## src/rtl/frame_pkg.sv

```systemverilog
// Shared types and constants for the UART frame decoder.
// The command codes are also used by the command control FSM.
package frame_pkg;

  typedef enum logic [2:0] {
    IDLE,
    HDR,
    CMD,
    LEN,
    PAYLOAD,
    CHK
  } state_e;

  localparam logic [7:0] HDR0 = 8'hAA;
  localparam logic [7:0] HDR1 = 8'h55;

  localparam logic [7:0] CMD_SPI    = 8'h01;
  localparam logic [7:0] CMD_I2C    = 8'h02;
  localparam logic [7:0] CMD_DUT_EN = 8'h03;

endpackage

```

## src/rtl/frame_parser_if.sv

```systemverilog
// Byte-stream input and decoded-frame output bundle of frame_parser.
// The slave modport is the parser side; master is the UART/consumer side.
interface frame_parser_if #(
  parameter int MAX_LEN = 16
) ();

  logic [7:0]               rx_data;
  logic                     rx_valid;
  logic                     frame_valid;
  logic [7:0]               cmd_type;
  logic [7:0]               payload_len;
  logic [$clog2(MAX_LEN)-1:0] pl_rd_addr;
  logic [7:0]               pl_rd_data;
  logic                     crc_err;
  logic                     len_err;
  logic                     timeout_err;

  modport slave (
    input  rx_data,
    input  rx_valid,
    input  pl_rd_addr,
    output frame_valid,
    output cmd_type,
    output payload_len,
    output pl_rd_data,
    output crc_err,
    output len_err,
    output timeout_err
  );

  modport master (
    output rx_data,
    output rx_valid,
    output pl_rd_addr,
    input  frame_valid,
    input  cmd_type,
    input  payload_len,
    input  pl_rd_data,
    input  crc_err,
    input  len_err,
    input  timeout_err
  );

endinterface

```

## src/rtl/frame_payload_ram.sv

```systemverilog
// Single-bank payload buffer: synchronous write, asynchronous read.
// Contents are not reset; only bytes of the last good frame are meaningful.
module frame_payload_ram #(
  parameter int MAX_LEN = 16,
  parameter int AW      = $clog2(MAX_LEN)
) (
  input  logic          clk,
  input  logic          we,
  input  logic [AW-1:0] wr_addr,
  input  logic [7:0]    wr_data,
  input  logic [AW-1:0] rd_addr,
  output logic [7:0]    rd_data
);

  logic [7:0] mem [MAX_LEN];

  always_ff @(posedge clk) begin
    if (we) begin
      mem[wr_addr] <= wr_data;
    end
  end

  assign rd_data = mem[rd_addr];

endmodule

```

## src/rtl/frame_parser.sv

```systemverilog
// Header-hunting frame decoder: HDR0 HDR1 CMD LEN payload CHK, where CHK is
// the XOR of CMD, LEN and payload. Good frames pulse frame_valid, bad ones an error.
module frame_parser #(
  parameter int         MAX_LEN     = 16,
  parameter int         TIMEOUT_CYC = 50000,
  parameter logic [7:0] HDR0        = frame_pkg::HDR0,
  parameter logic [7:0] HDR1        = frame_pkg::HDR1
) (
  input logic           clk,
  input logic           rst_n,
  frame_parser_if.slave bus
);

  import frame_pkg::*;

  localparam int              AW        = $clog2(MAX_LEN);
  localparam int              TW        = $clog2(TIMEOUT_CYC);
  localparam logic [TW-1:0]   TMO_LAST  = TW'(TIMEOUT_CYC - 1);
  localparam logic [8:0]      MAX_LEN_W = 9'(MAX_LEN);

  state_e        state_q, state_d;
  logic [7:0]    cmd_w_q, cmd_w_d;
  logic [7:0]    len_w_q, len_w_d;
  logic [7:0]    idx_q, idx_d;
  logic [7:0]    xor_q, xor_d;
  logic [TW-1:0] tmo_cnt_q, tmo_cnt_d;
  logic [7:0]    cmd_type_q, cmd_type_d;
  logic [7:0]    payload_len_q, payload_len_d;
  logic          frame_valid_q, frame_valid_d;
  logic          crc_err_q, crc_err_d;
  logic          len_err_q, len_err_d;
  logic          timeout_err_q, timeout_err_d;
  logic          ram_we;

  always_comb begin
    state_d       = state_q;
    cmd_w_d       = cmd_w_q;
    len_w_d       = len_w_q;
    idx_d         = idx_q;
    xor_d         = xor_q;
    cmd_type_d    = cmd_type_q;
    payload_len_d = payload_len_q;
    frame_valid_d = 1'b0;
    crc_err_d     = 1'b0;
    len_err_d     = 1'b0;
    timeout_err_d = 1'b0;
    ram_we        = 1'b0;
    tmo_cnt_d     = (bus.rx_valid || state_q == IDLE) ? '0 : tmo_cnt_q + TW'(1);

    if (bus.rx_valid) begin
      unique case (state_q)
        IDLE: begin
          if (bus.rx_data == HDR0) state_d = HDR;
        end
        HDR: begin
          // A repeated HDR0 may be the true start of a frame, so keep hunting.
          if (bus.rx_data == HDR1)      state_d = CMD;
          else if (bus.rx_data != HDR0) state_d = IDLE;
        end
        CMD: begin
          cmd_w_d = bus.rx_data;
          xor_d   = bus.rx_data;
          state_d = LEN;
        end
        LEN: begin
          xor_d = xor_q ^ bus.rx_data;
          if ({1'b0, bus.rx_data} > MAX_LEN_W) begin
            len_err_d = 1'b1;
            state_d   = IDLE;
          end else begin
            len_w_d = bus.rx_data;
            idx_d   = '0;
            state_d = (bus.rx_data == 8'd0) ? CHK : PAYLOAD;
          end
        end
        PAYLOAD: begin
          ram_we = 1'b1;
          xor_d  = xor_q ^ bus.rx_data;
          idx_d  = idx_q + 8'd1;
          if (idx_q + 8'd1 == len_w_q) state_d = CHK;
        end
        CHK: begin
          if (bus.rx_data == xor_q) begin
            frame_valid_d = 1'b1;
            cmd_type_d    = cmd_w_q;
            payload_len_d = len_w_q;
          end else begin
            crc_err_d = 1'b1;
          end
          state_d = IDLE;
        end
        default: state_d = IDLE;
      endcase
    end else if (state_q != IDLE && tmo_cnt_q == TMO_LAST) begin
      // A byte arriving on the expiry cycle takes the branch above instead.
      timeout_err_d = 1'b1;
      state_d       = IDLE;
      tmo_cnt_d     = '0;
    end
  end

  always_ff @(posedge clk or negedge rst_n) begin
    if (!rst_n) begin
      state_q       <= IDLE;
      cmd_w_q       <= '0;
      len_w_q       <= '0;
      idx_q         <= '0;
      xor_q         <= '0;
      tmo_cnt_q     <= '0;
      cmd_type_q    <= '0;
      payload_len_q <= '0;
      frame_valid_q <= 1'b0;
      crc_err_q     <= 1'b0;
      len_err_q     <= 1'b0;
      timeout_err_q <= 1'b0;
    end else begin
      state_q       <= state_d;
      cmd_w_q       <= cmd_w_d;
      len_w_q       <= len_w_d;
      idx_q         <= idx_d;
      xor_q         <= xor_d;
      tmo_cnt_q     <= tmo_cnt_d;
      cmd_type_q    <= cmd_type_d;
      payload_len_q <= payload_len_d;
      frame_valid_q <= frame_valid_d;
      crc_err_q     <= crc_err_d;
      len_err_q     <= len_err_d;
      timeout_err_q <= timeout_err_d;
    end
  end

  frame_payload_ram #(
    .MAX_LEN (MAX_LEN),
    .AW      (AW)
  ) u_payload_ram (
    .clk     (clk),
    .we      (ram_we),
    .wr_addr (idx_q[AW-1:0]),
    .wr_data (bus.rx_data),
    .rd_addr (bus.pl_rd_addr),
    .rd_data (bus.pl_rd_data)
  );

  assign bus.frame_valid = frame_valid_q;
  assign bus.cmd_type    = cmd_type_q;
  assign bus.payload_len = payload_len_q;
  assign bus.crc_err     = crc_err_q;
  assign bus.len_err     = len_err_q;
  assign bus.timeout_err = timeout_err_q;

endmodule
```

## src/flat_wrapper.sv

```systemverilog
// flat-port wrapper written by rule: the top's interface ports become plain ports
module frame_parser_flat import frame_pkg::*;
#(
  parameter int         MAX_LEN     = 16,
  parameter int         TIMEOUT_CYC = 50000,
  parameter logic [7:0] HDR0        = frame_pkg::HDR0,
  parameter logic [7:0] HDR1        = frame_pkg::HDR1
)
  (clk, rst_n, bus_rx_data, bus_rx_valid, bus_pl_rd_addr, bus_frame_valid, bus_cmd_type, bus_payload_len, bus_pl_rd_data, bus_crc_err, bus_len_err, bus_timeout_err);
  frame_parser_if #(.MAX_LEN(MAX_LEN)) bus_i ();
  input logic clk;
  input logic rst_n;
  input wire logic [$bits(bus_i.rx_data)-1:0] bus_rx_data;
  input wire logic [$bits(bus_i.rx_valid)-1:0] bus_rx_valid;
  input wire logic [$bits(bus_i.pl_rd_addr)-1:0] bus_pl_rd_addr;
  output wire logic [$bits(bus_i.frame_valid)-1:0] bus_frame_valid;
  output wire logic [$bits(bus_i.cmd_type)-1:0] bus_cmd_type;
  output wire logic [$bits(bus_i.payload_len)-1:0] bus_payload_len;
  output wire logic [$bits(bus_i.pl_rd_data)-1:0] bus_pl_rd_data;
  output wire logic [$bits(bus_i.crc_err)-1:0] bus_crc_err;
  output wire logic [$bits(bus_i.len_err)-1:0] bus_len_err;
  output wire logic [$bits(bus_i.timeout_err)-1:0] bus_timeout_err;
  assign bus_i.rx_data = bus_rx_data;
  assign bus_i.rx_valid = bus_rx_valid;
  assign bus_i.pl_rd_addr = bus_pl_rd_addr;
  assign bus_frame_valid = bus_i.frame_valid;
  assign bus_cmd_type = bus_i.cmd_type;
  assign bus_payload_len = bus_i.payload_len;
  assign bus_pl_rd_data = bus_i.pl_rd_data;
  assign bus_crc_err = bus_i.crc_err;
  assign bus_len_err = bus_i.len_err;
  assign bus_timeout_err = bus_i.timeout_err;
  frame_parser #(.MAX_LEN(MAX_LEN), .TIMEOUT_CYC(TIMEOUT_CYC), .HDR0(HDR0), .HDR1(HDR1)) u_core (.clk(clk), .rst_n(rst_n), .bus(bus_i));
endmodule
```

## config.mk

```make
export PLATFORM = ihp-sg13g2
export DESIGN_NAME = frame_parser_flat
export DESIGN_NICKNAME = d
export VERILOG_FILES = /design/src/rtl/frame_pkg.sv /design/src/rtl/frame_parser_if.sv /design/src/rtl/frame_payload_ram.sv /design/src/rtl/frame_parser.sv /design/src/flat_wrapper.sv
export SDC_FILE = /design/constraint.sdc
export NUM_CORES = 1
export LEC_CHECK = 0
export ABC_CLOCK_PERIOD_IN_PS = 3300
export BUFFER_PORTS_ARGS = -buffer_cell sg13g2_buf_4
export CORE_UTILIZATION = 47
export DETAILED_ROUTE_END_ITERATION = 6
export PLACE_DENSITY = 0.66
export SETUP_SLACK_MARGIN = 0.3
export SYNTH_ARGS = -nofsm -noshare
export SYNTH_HDL_FRONTEND = slang
export SYNTH_SLANG_ARGS = --single-unit
```

## constraint.sdc

```tcl
create_clock -name clk -period 3.3 [get_ports clk]
set_input_delay 0.495 -clock clk [delete_from_list [all_inputs] [get_ports clk]]
set_output_delay 0.495 -clock clk [all_outputs]
set_load 0.02 [all_outputs]
```

; Word level (Yosys, flattened, before mapping)
; Memories as Yosys holds them, arrays and structs flattened.
; Cells that the tools add are included.
[totals]
reg_bits = 71
latch_bits = 0
ramBits = 128
mem_bits_ro = 0
in_bits = 15
output_inout_bits = 28
wordCells = 78
memories = 1
[memory_table]
columns = memory, words, word_bits, rd, rd_clocked_by_memory_dff, wr, line
row1 = u_core.u_payload_ram.mem, 16, 8, 1, 0, 1, frame_payload_ram.sv:15  ; logic [7:0] mem [MAX_LEN];
[classes]
n_addsub = 2
n_mul = 0
div_mod_pow = 0
n_lt_le_gt_ge = 1
eq_ne = 15
shift = 0
n_mux = 30
bitwise_logic = 2
reduce_logical = 15
[op_table]
columns = operator, n
row1 = two-way mux 16 bit, 3
row2 = case mux 8 bit (2 select lines), 2
row3 = two-way mux 3 bit, 7
row4 = adder 16 x 1 -> 16 bit (second input constant), 1
row5 = == test 16 bit (second input constant), 1
row6 = == test 8 bit, 2
row7 = two-way mux 1 bit, 16
row8 = case mux 3 bit (5 select lines), 1
row9 = AND reduction 3 bit, 3
row10 = adder 8 x 1 -> 8 bit (second input constant), 1
row11 = == test 8 x 7 -> 1 bit (second input constant), 1
row12 = == test 8 bit (second input constant), 1
row13 = > comparator 8 x 5 -> 1 bit (second input constant), 1
row14 = logical NOT 8 bit, 1
row15 = two-way mux 8 bit, 1
row16 = != test 8 bit (second input constant), 1
row17 = XOR 8 bit, 1
row18 = == test 3 x 2 -> 1 bit (second input constant), 2
row19 = == test 3 bit (second input constant), 2
row20 = nonzero test 2 bit, 3
row21 = != test 4 x 2 -> 1 bit (second input constant), 1
row22 = AND reduction 2 bit, 2
row23 = AND reduction 4 bit, 1
row24 = == test 3 x 1 -> 1 bit (second input constant), 1
row25 = 9 further kinds, 9

; Logic depth before layout (Yosys ltp)
; Gate-level depths: netlist (run 1).
[depth]
ltp_word = 5
mapped_depth = 9
mapped_depth_nobuf = 6

; Hierarchy
; Synthesis (run 1) repeated with hierarchy kept, for this count alone.
[hier_totals]
cells_unflattened = 762
area_unflattened_um2 = 17644.4
[modules_own_cells]
columns = mod, n_inst, cells_each, area_each_um2, seq_area_each_um2
row1 = frame_payload_ram, 1, 386, 10923.9, 6270.6
row2 = frame_parser, 1, 376, 6720.5, 3478.2

; Least setup slack after synthesis (run 1)
; No wires, ideal clock.
[synth_timing]
path_kind = input to output
from = input port bus_pl_rd_addr[0]
to = output port bus_pl_rd_data[4]
arrival_time_ns = 1.385
required_ns = 2.805
setup_slack_ns = 1.420
path_stages = 4
path_buffers = 2
cell_sequence = buf_1 buf_1 mux4_1 mux4_1
[synth_between]
elab_chain_len = 1
[synth_rtl]
columns = element, line
row1 = from (decl), flat_wrapper.sv:15  ; input wire logic [$bits(bus_i.pl_rd_addr)-1:0] bus_pl_rd_addr;
row2 = memory read (16 x 8 bit), -
row3 = to (decl), flat_wrapper.sv:19  ; output wire logic [$bits(bus_i.pl_rd_data)-1:0] bus_pl_rd_data;
; Every way passes these cells.

; Worst setup path in the final report (run 1)
[layout_timing]
from = input port bus_pl_rd_addr[2]
to = output port bus_pl_rd_data[7]
; The elaborated chain is that of the path after synthesis.

==> impl_metrics.env, run 1 <==
export IMPL_holdWs_ns=0.290
export IMPL_rr_startpoint="u_core.state_q[1]"
export IMPL_clock_root_buffer="buf_8"
export IMPL_setup_ws_ns=1.27
export IMPL_drtAntennaViolNets=0
export IMPL_cts_tree="done"
export IMPL_finalHoldViolCount=0
export IMPL_grt_pass1_wl_um=47700
export IMPL_layout_nets=973
export IMPL_vdd_ir_drop_max_mv=7.69
export IMPL_worst_slew_pin_slew_ns=0.732
export IMPL_critPathRequiredTime_ns=2.80
export IMPL_postSynthAreaPerCell_sq_um=23.7
export IMPL_finalSetupViolCount=0
export IMPL_min_path_type="reg -> reg"
export IMPL_cts_path_max_buffers=3
export IMPL_p_switching_uw=832
export IMPL_htree_levels=5
export IMPL_slew_headroom=0.708
export IMPL_routed_wl_um=30300
export IMPL_grt_max_degree=17
export IMPL_crit_path_end_kind="output pin"
export IMPL_path_buf_inv=3
export IMPL_netlist_area_leader_share=0.552
export IMPL_cpPeakStageDelay_ns=0.33
export IMPL_ys_warn_count=1
export IMPL_track_usage=0.0791
export IMPL_avgRoutedWirePerCell_um=31.5
export IMPL_synth_seq_area_share=0.552
export IMPL_wl_metal3_um=14100
export IMPL_viasPerCell=6.34
export IMPL_dr_total_vias=6110
export IMPL_final_max_slew_violation_count=0
export IMPL_num_fill_cells=1837
export IMPL_p_clk_frac=0.387
export IMPL_power_density_nw_per_um2=276
export IMPL_postCtsSetupRepairBufs=0
export IMPL_drtIter0Drc=385
export IMPL_clkSinkCount=199
export IMPL_yosysUniqueCellTypes=34
export IMPL_nWellTaps=0
export IMPL_metal4_length_um=512
export IMPL_synthCells=747
export IMPL_clk_latency_ns=0.37
export IMPL_numCtsBuffers=49
export IMPL_finalSetupTns_ns=0
export IMPL_combinationalPowerShare=0.031
export IMPL_failed_checks="max-fanout violations"
export IMPL_die_area_sq_um=52400
export IMPL_initial_core_util=0.483
export IMPL_holdCritStartpoint="u_core.bus.payload_len[4]"
export IMPL_fmax_mhz=494
export IMPL_first_global_vias=6676
export IMPL_drive_gt1_frac=0.113
export IMPL_rows=50
export IMPL_portBuffers=42
export IMPL_seqPwrFrac=0.582
export IMPL_drc=0
export IMPL_dpl_worst_slack_ns=1.26
export IMPL_period_needed_ns=2.03
export IMPL_diodes=0
export IMPL_globalplace_congestion=0.486
export IMPL_core_area_sq_um=36600
export IMPL_ys_ff_latch=199
export IMPL_crit_path_start_kind="primary input"
export IMPL_finClkSkew_ns=0.00659
export IMPL_syn_area_sq_um=17700
export IMPL_final_cell_count_no_fill=963
export IMPL_cp_slowest_cell="mux4_1"
export IMPL_sw_frac_of_total=0.148
export IMPL_path_cells="buf_4 -> buf_1 -> mux4_1 -> mux4_1 -> buf_4"
export IMPL_drv_fanout=1
export IMPL_status="finished, violations left"
export IMPL_power_leakage_uw=1.15
export IMPL_ys_top_cells_by_area="dfrbpq_1 (55%), mux2_1 (16%), mux4_1 (8.6%), buf_4 (1.6%), a21oi_1 (1.6%)"
export IMPL_drv_cap=0
export IMPL_gr_total_overflow=0
export IMPL_internal_power_uw=4790
export IMPL_rsz0062_at_grt="false"
export IMPL_crit_start="bus_pl_rd_addr[2]"
export IMPL_post_cts_resized=0
export IMPL_synthFlopType="dfrbpq_1"
export IMPL_wl_metal2_um=15700
export IMPL_dp_cells=907
export IMPL_clkTransAtPathRegs_ns=0.03
export IMPL_cp_arrival_ns=1.53
export IMPL_fin_crit_sh=0.614
export IMPL_areaGrowthSynthToFinish_pct=15.2
export IMPL_die_y_um=229
export IMPL_critPathMaxFanout=8
export IMPL_path_class="in -> out"
export IMPL_post_dp_hpwl_um=22500
export IMPL_crit_family="multiplexers"
export IMPL_dr_pass1_iters=4
export IMPL_antenna_found_initial=0
export IMPL_ios=43
export IMPL_ctsHoldBuffers=0
export IMPL_die_w_um=229
export IMPL_synth_largest_area_cell="dfrbpq_1"
## flip-flops by register name (all words and copies together) (netlist names)
register and count:
u_core.bus.frame_valid 1, u_core.bus.len_err 1, u_core.bus.timeout_err 1, u_core.len_w_q 8
u_core.u_payload_ram.mem 128, u_core.xor_q 8, u_core.bus.payload_len 8, u_core.idx_q 8
u_core.tmo_cnt_q 16, u_core.state_q 3, u_core.bus.cmd_type 8, u_core.cmd_w_q 8
u_core.bus.crc_err 1
## cell type report
cell class	instances	area, sq um	area share
inverter	9	49.0	0.00241
sequential	199	9750	0.479
clock inverter	7	38.1	0.00187
clock buffer	49	1500	0.0739
timing repair buffer	110	1100	0.0542
tie	128	929	0.0456
multi-input combinational	461	6980	0.343
## placed cells by master, fill, tap and decap left out, types with 17 or more instances in the layout
cell type / synthesis / final
buf_4: 20 / 42
mux4_1: 40 / 40
tiehi: 1 / 128
mux2_1: 157 / 157
buf_8: 9 / 33
dfrbpq_1: 199 / 199
o21ai_1: 27 / 27
nor2b_1: 21 / 21
nand3_1: 29 / 29
xnor2_1: 18 / 18
buf_1: 33 / 68
nand2_1: 17 / 17
a21oi_1: 31 / 31
nor2_1: 34 / 34
## routing by layer
metal,global-route usage,vias to the layer above,part of all wire
Metal3,0.133,117,0.47
Metal1,-,3141,-
Metal2,0.188,2852,0.52
Metal4,0,0,0.017
Metal5,0,-,0
## synthesized netlist by cell type, types with 2 or more instances
library cell / count
a21oi_1: 31
xnor2_1: 18
buf_8: 9
nand2b_1: 15
nor4_2: 2
nor3_2: 2
nor2b_1: 21
nor2b_2: 2
or2_1: 4
buf_1: 33
dfrbpq_1: 199
and2_1: 5
o21ai_1: 27
and4_1: 2
buf_2: 15
nor2_1: 34
nand2_1: 17
nand3_1: 29
mux2_1: 157
xor2_1: 11
buf_4: 20
a21o_1: 5
nand3b_1: 4
nor2_2: 10
nand4_1: 12
nor3_1: 6
and3_1: 2
mux4_1: 40
inv_1: 9
nor4_1: 2
## logic make-up (layout without fill, tap and decap cells)
group | count (synthesis) | count (layout) | share of synthesized area
mux | 197 | 197 | 0.248
compound gates | 64 | 64 | 0.0342
simple gates | 171 | 171 | 0.0898
other cells | 1 | 128 | 0.000411
flops | 199 | 199 | 0.552
xor+xnor | 29 | 29 | 0.0238
buf+inv | 86 | 175 | 0.0525
## worst register-to-register path, delay by kind of cell, from the launching register on
kind / cells / stage delay (ns)
simple gates: 4 / 1.08
mux: 1 / 0.29
flops: 1 / 0.23
## path summary, 6_finish.rpt
| path | slack [ns] | endpoint | depth (start not counted) |
|---|---|---|---|
| setup / recovery | 1.27 | bus_pl_rd_data[7] | 5 |
| hold / removal | 0.29 | u_core.bus.payload_len[4] | 2 |
| setup reg to reg | 1.58 | u_core.u_payload_ram.mem[9][1] | 5 |
| hold reg to reg | 0.29 | u_core.bus.payload_len[4] | 2 |
| max in group asynchronous | 2.13 | u_core.bus.frame_valid | 5 |
| min in group asynchronous | 0.33 | u_core.cmd_w_q[7] | 1 |
## per-stage QoR
step / total power, uW / utilization / instance area [sq um]
floorplan: 3430 / - / 18600
global placement: 3470 / 0.515 / 18800
detailed placement: 3470 / 0.515 / 18800
CTS: 5650 / 0.557 / 20400
global route: 5760 / 0.557 / 20400
finish: 5630 / 0.557 / 20400
## power by group through the flow
stage / registers (uW) / clock network [uW] / logic, uW
4_1_cts: 3270 / 2200 / 172
3_3_place_gp: 3300 / 0 / 169
2_1_floorplan: 3300 / 0 / 130
5_1_grt: 3270 / 2300 / 190
3_5_place_dp: 3300 / 0 / 171
6_report: 3270 / 2180 / 174
No activity file was read; power rests on OpenSTA's default activity.
==> run 2, diff against run 1 <==
ABC_CLOCK_PERIOD_IN_PS = 1700   (was 3300)
PLACE_DENSITY = 0.68   (was 0.66)
clock period = 1.7 ns   (was 3.3 ns; I/O delays follow)
==> run 2 against run 1 <==
The flow still finishes with violations (max-fanout violations). Setup slack lost 0.93 ns. First-iteration DRC count shrank 27%. Utilization grew 1.1 points. Global-route usage shrank 0.41 points. Critical endpoint is now bus_pl_rd_data[6].
==> impl_metrics.env, run 2 (synthesis gave the netlist of run 1 again) <==
export IMPL_status="finished, violations left"
export IMPL_failed_checks="max-fanout violations"
export IMPL_drv_cap=0
export IMPL_crit_family="multiplexers"
export IMPL_wl_metal2_um=15000
export IMPL_cp_slowest_cell="mux4_1"
export IMPL_period_needed_ns=1.36
export IMPL_initial_core_util=0.483
export IMPL_avgRoutedWirePerCell_um=29.1
export IMPL_cts_tree="done"
export IMPL_path_class="in -> out"
export IMPL_drtIter0Drc=280
export IMPL_globalplace_congestion=0.482
export IMPL_path_cells="buf_4 -> buf_1 -> mux4_1 -> mux4_1 -> buf_4"
export IMPL_critPathRequiredTime_ns=1.44
export IMPL_reg2reg_depth=7
export IMPL_finClkSkew_ns=0.00340
export IMPL_htree_levels=5
export IMPL_die_w_um=229
export IMPL_final_cell_mix="dfrbpq_1 (197), mux2_1 (157), tiehi (128)"
export IMPL_fmax_mhz=736
export IMPL_slew_headroom=0.883
export IMPL_first_global_vias=6643
export IMPL_finalSetupTns_ns=0
export IMPL_largest_register="u_core.u_payload_ram.mem"
export IMPL_dr_pass1_iters=4
export IMPL_use_metal3=0.129
export IMPL_worst_slew_pin_slew_ns=0.292
export IMPL_die_area_sq_um=52400
export IMPL_clkSinkCount=199
export IMPL_rows=50
export IMPL_core_area_sq_um=36600
export IMPL_fin_crit_sh=0.799
export IMPL_drv_fanout=1
export IMPL_whs_path_depth=3
export IMPL_portBuffers=42
export IMPL_crit_path_end_kind="output pin"
export IMPL_gr_total_overflow=0
export IMPL_ios=43
export IMPL_die_y_um=229
export IMPL_cts_path_max_buffers=3
export IMPL_crit_cells=5
export IMPL_grt_busiest_layer="Metal2"
export IMPL_numCtsBuffers=49
export IMPL_drive_gt1_frac=0.146
export IMPL_vdd_ir_drop_max_mv=5.95
export IMPL_crit_path_start_kind="primary input"
export IMPL_top_regs="u_core.u_payload_ram.mem x128, u_core.tmo_cnt_q x16"
export IMPL_routed_wl_um=28900
export IMPL_path_buf_inv=3
export IMPL_post_dp_hpwl_um=20300
export IMPL_power_leakage_uw=1.14
export IMPL_grt_max_degree=17
export IMPL_drtAntennaViolNets=0
export IMPL_viasPerCell=6.14
export IMPL_ff2ff_setup_slack_ns=0.38
export IMPL_power_density_nw_per_um2=526
export IMPL_largest_register_ffs=128
export IMPL_dr_total_vias=6094
export IMPL_final_common_cell="dfrbpq_1"
export IMPL_p_total_uw=10900
export IMPL_finalSetupViolCount=0
export IMPL_grt_use_metal4=0.000667
export IMPL_cpPeakStageDelay_ns=0.29
export IMPL_critPathMaxFanout=7
export IMPL_final_max_slew_violation_count=0
export IMPL_nWellTaps=0
export IMPL_diodes=0
export IMPL_min_path_type="in -> reg"
export IMPL_ctsHoldBuffers=0
export IMPL_clock_root_buffer="buf_8"
export IMPL_clk_latency_ns=0.37
export IMPL_metal4_length_um=332
export IMPL_drc=0
export IMPL_wl_metal3_um=13500
export IMPL_finalHoldViolCount=0
export IMPL_areaGrowthSynthToFinish_pct=17.6
export IMPL_cp_arrival_ns=1.10
export IMPL_gr_usage_metal2=0.175
export IMPL_clkTransAtPathRegs_ns=0.03
export IMPL_track_usage=0.0750
export IMPL_rsz0062_at_grt="true"
export IMPL_grt_pass1_wl_um=45100
export IMPL_antenna_found_initial=0
export IMPL_layout_nets=1002
## run 2: per-layer routing
metal	up-vias	part of all wire
Metal1	3205	-
Metal2	2821	0.52
Metal3	64	0.47
Metal4	4	0.012
Metal5	-	0.00014
## run 2: final cells by class
cell class              instances  area [sq um]
fillers                      1801         15800
flip-flops and latches        199          9750
multi-input cells             461          6990
repair buffers                139          1510
clock buffers                  49          1500
tie cells                     128           929
inverters                       9          49.0
clock inverters                 7          38.1
## run 2: worst paths after layout
path / end / start
worst max-delay path: bus_pl_rd_data[6] / bus_pl_rd_addr[2]
worst min-delay path: u_core.state_q[1] / bus_rx_valid
worst max register to register: u_core.len_w_q[4] / u_core.state_q[2]
worst min register to register: u_core.bus.payload_len[4] / u_core.bus.payload_len[4]
max in group asynchronous: u_core.idx_q[3] / rst_n
min in group asynchronous: u_core.cmd_w_q[4] / rst_n
## run 2: worst min-delay path, cell delays in order
cell and delay [ns]:
buf_4 0.07, nand4_1 0.04, o21ai_1 0.05
## run 2: what timing repair did
item | 4_1_cts | 5_1_grt
gates resized for setup | 5 | 14
endpoints found under the setup margin | 47 | 63
setup buffers | 7 | 6
pin swaps | 4 | 0
## run 2: power by group
part / total, uW / switching (uW) / internal [uW]
registers: 6350 / 8.18 / 6350
logic: 348 / 187 / 161
clock network: 4230 / 1430 / 2810
total: 10900 / 1620 / 9310
## run 2: through the flow
stage / instances / cell area, sq um / utilization / worst slack, ns / hold slack [ns]
global route: 992 / 20800 / 0.568 / 0.256 / 0.0480
global placement: 923 / 19000 / 0.519 / 0.207 / 0.279
finish: 992 / 20800 / 0.568 / 0.342 / 0.0761
CTS: 986 / 20600 / 0.565 / 0.303 / 0.0555
detailed placement: 923 / 19000 / 0.519 / 0.196 / 0.286
floorplan: 874 / 18600 / - / 0.300 / 0.275
==> run 3, diff against run 2 <==
ABC_AREA = 1   (was unset)
ABC_CLOCK_PERIOD_IN_PS = 1300   (was 1700)
PLACE_DENSITY = 0.66   (was 0.68)
clock period = 1.3 ns   (was 1.7 ns; I/O delays follow)
==> run 3 against run 2 <==
Largest power group unchanged. Register-to-register slack worse by 0.49 ns. Utilization up 12 points. Setup slack got worse by 0.46 ns. Synthesized cell count grew 50%. The run ends with max-fanout violations, negative setup slack unresolved.
==> impl_metrics.env, run 3 <==
export IMPL_synth_seq_area_share=0.559
export IMPL_final_cell_mix="o21ai_1 (196), dfrbpq_1 (169), nand2_1 (146)"
export IMPL_metal4_length_um=1090
export IMPL_num_fill_cells=1692
export IMPL_cts_path_max_buffers=3
export IMPL_ys_top_cells_by_area="dfrbpq_1 (56%), o21ai_1 (10%), nand2_1 (9.9%), nand3_1 (4.2%), a21oi_1 (4.0%)"
export IMPL_diodes=0
export IMPL_path_class="reg -> reg"
export IMPL_min_path_type="in -> reg"
export IMPL_drv_fanout=1
export IMPL_core_area_sq_um=36300
export IMPL_finalHoldViolCount=0
export IMPL_syn_area_sq_um=17400
export IMPL_avgRoutedWirePerCell_um=23.7
export IMPL_combinationalPowerShare=0.157
export IMPL_internal_power_uw=14300
export IMPL_layout_nets=1549
export IMPL_clk_latency_ns=0.38
export IMPL_yosysUniqueCellTypes=27
export IMPL_drv_cap=0
export IMPL_slew_headroom=0.874
export IMPL_portBuffers=42
export IMPL_htree_levels=5
export IMPL_largest_register_ffs=128
export IMPL_critPathMaxFanout=3
export IMPL_drtIter0Drc=426
export IMPL_wl_metal3_um=15600
export IMPL_numCtsBuffers=49
export IMPL_rsz0062_at_grt="true"
export IMPL_p_switching_uw=3710
export IMPL_synthFlopType="dfrbpq_1"
export IMPL_status="finished, violations left"
export IMPL_globalplace_congestion=0.472
export IMPL_fmax_mhz=707
export IMPL_stdcell_area_sq_um=24800
export IMPL_ff_latch_area_sq_um=9800
export IMPL_postSynthAreaPerCell_sq_um=15.5
export IMPL_synth_largest_area_cell="dfrbpq_1"
export IMPL_period_needed_ns=1.41
export IMPL_finalSetupViolCount=8
export IMPL_areaGrowthSynthToFinish_pct=42.2
export IMPL_rows=50
export IMPL_multi_input_area_sq_um=7240
export IMPL_cp_arrival_ns=1.67
export IMPL_ys_warn_count=1
export IMPL_wl_metal2_um=19800
export IMPL_clkTransAtPathRegs_ns=0.03
export IMPL_die_w_um=228
export IMPL_drc=0
export IMPL_viasPerCell=5.67
export IMPL_drive_gt1_frac=0.311
export IMPL_routed_wl_um=36500
export IMPL_seqPwrFrac=0.536
export IMPL_holdWs_ns=0.0276
export IMPL_yosysMostFrequentCell="nand2_1"
export IMPL_dr_pass1_iters=5
export IMPL_sw_frac_of_total=0.205
export IMPL_p_clk_frac=0.308
export IMPL_p_total_uw=18100
export IMPL_ios=43
export IMPL_crit_path_end_kind="flop"
export IMPL_largest_register="u_core.u_payload_ram.mem"
export IMPL_failed_checks="max-fanout violations, negative setup slack"
export IMPL_final_cell_count_no_fill=1539
export IMPL_track_usage=0.0927
export IMPL_final_max_slew_violation_count=0
export IMPL_antenna_found_initial=0
export IMPL_post_dp_hpwl_um=25200
export IMPL_setup_ws_ns=-0.115
export IMPL_netlist_area_leader_share=0.559
export IMPL_vdd_ir_drop_max_mv=14.3
export IMPL_dp_cells=1371
export IMPL_first_global_vias=8628
export IMPL_finClkSkew_ns=0.00729
export IMPL_nWellTaps=0
export IMPL_critPathRequiredTime_ns=1.56
export IMPL_gr_total_overflow=0
export IMPL_synthCells=1123
export IMPL_cts_tree="done"
export IMPL_place_area_sq_um=20100
export IMPL_top_regs="u_core.u_payload_ram.mem x128, u_core.tmo_cnt_q x16"
export IMPL_dr_total_vias=8719
export IMPL_drtAntennaViolNets=0
export IMPL_die_area_sq_um=51800
export IMPL_final_common_cell="o21ai_1"
export IMPL_fin_crit_sh=1.09
export IMPL_ys_ff_latch=199
export IMPL_dpl_worst_slack_ns=-0.151
export IMPL_crit_path_start_kind="flop"
export IMPL_grt_pass1_wl_um=56000
export IMPL_worst_slew_pin_slew_ns=0.315
export IMPL_power_density_nw_per_um2=728
export IMPL_power_leakage_uw=0.922
export IMPL_yosys_top_cells_count="nand2_1 (237), dfrbpq_1 (199), o21ai_1 (196)"
export IMPL_die_y_um=228
export IMPL_clkSinkCount=199
export IMPL_initial_core_util=0.480
export IMPL_clock_root_buffer="buf_8"
export IMPL_grt_max_degree=17
-- run 3: changes by cell type after synthesis, sizes merged, moves of 26 or more --
| cell | delta |
|---|---|
| mux4 | -40 |
| nand2 | +222 |
| o21ai | +169 |
| mux2 | -152 |
| a21oi | +45 |
| inv | +80 |
| nand3 | +51 |
| nor2 | +26 |
-- run 3: layout make-up --
cell class / count / area share
clock buffer: 49 / 0.0607
inverter: 89 / 0.0233
sequential: 199 / 0.395
multi-input combinational: 746 / 0.292
timing repair buffer: 321 / 0.190
clock inverter: 7 / 0.00154
tie: 128 / 0.0375
-- run 3: cells by family after synthesis --
group	after synthesis	synth area share
muxes	5	0.00520
xor gates and xnor gates	14	0.0117
AOI/OAI and AO/OA	278	0.145
buffers and inverters	177	0.0728
DFF	199	0.559
other	1	0.000416
and+or+nand+nor	449	0.206
-- run 3: path summary, 6_finish.rpt --
path | endpoint | cells past startpoint | slack (ns) | from
setup / recovery | u_core.state_q[0] | 12 | -0.11 | u_core.idx_q[2]
hold / removal | u_core.len_w_q[2] | 3 | 0.03 | bus_rx_data[2]
setup reg to reg | u_core.state_q[0] | 12 | -0.11 | u_core.idx_q[2]
hold reg to reg | u_core.u_payload_ram.mem[3][6] | 2 | 0.29 | u_core.u_payload_ram.mem[3][6]
max in group asynchronous | u_core.bus.cmd_type[4] | 3 | 0.80 | rst_n
min in group asynchronous | u_core.xor_q[5] | 2 | 0.15 | rst_n
-- run 3: per-stage QoR --
stage	utilization	setup TNS (ns)
final	0.683	-0.599
after global placement	0.553	-0.0621
after floorplan	-	0
after CTS	0.663	-0.545
after global routing	0.683	-3.17
after detailed placement	0.553	-0.901
-- run 3: power groups by stage --
| stage | registers [uW] | logic, uW | clock network (uW) |
|---|---|---|---|
| finish | 9670 | 2830 | 5550 |
| detailed placement | 9700 | 1910 | 0 |
| global placement | 9680 | 1850 | 0 |
| CTS | 9640 | 2630 | 5600 |
| floorplan | 9600 | 1530 | 0 |
| global route | 9720 | 3080 | 5870 |
-- run 3: repair_timing --
| action | CTS | global route |
|---|---|---|
| pin swaps | 73 | 48 |
| gates resized for setup | 265 | 107 |
| setup buffers | 81 | 25 |
| hold buffers | 6 | 0 |
| setup endpoints to repair | 200 | 204 |
| endpoints found under the hold margin | 6 | 0 |
-- run 3: critical path: stages, from the launching register on --
cell and delay [ns]:
dfrbpq_2 0.19, nand3_1 0.14, nor2_2 0.12, nand3_1 0.15
nand2b_1 0.09, nand2_2 0.07, xnor2_1 0.14, nor2_2 0.08
nand2_2 0.07, nand2_2 0.05, buf_1 0.07, nand3_1 0.07
nand2_1 0.05
-- run 3: metal layers --
metal   GRT usage  vias to the layer above  part of all wire
Metal3      0.146                      224              0.43
Metal2      0.234                     3940              0.54
Metal4          0                        0             0.030
Metal5          0                        -                 0
Metal1          -                     4555                 -
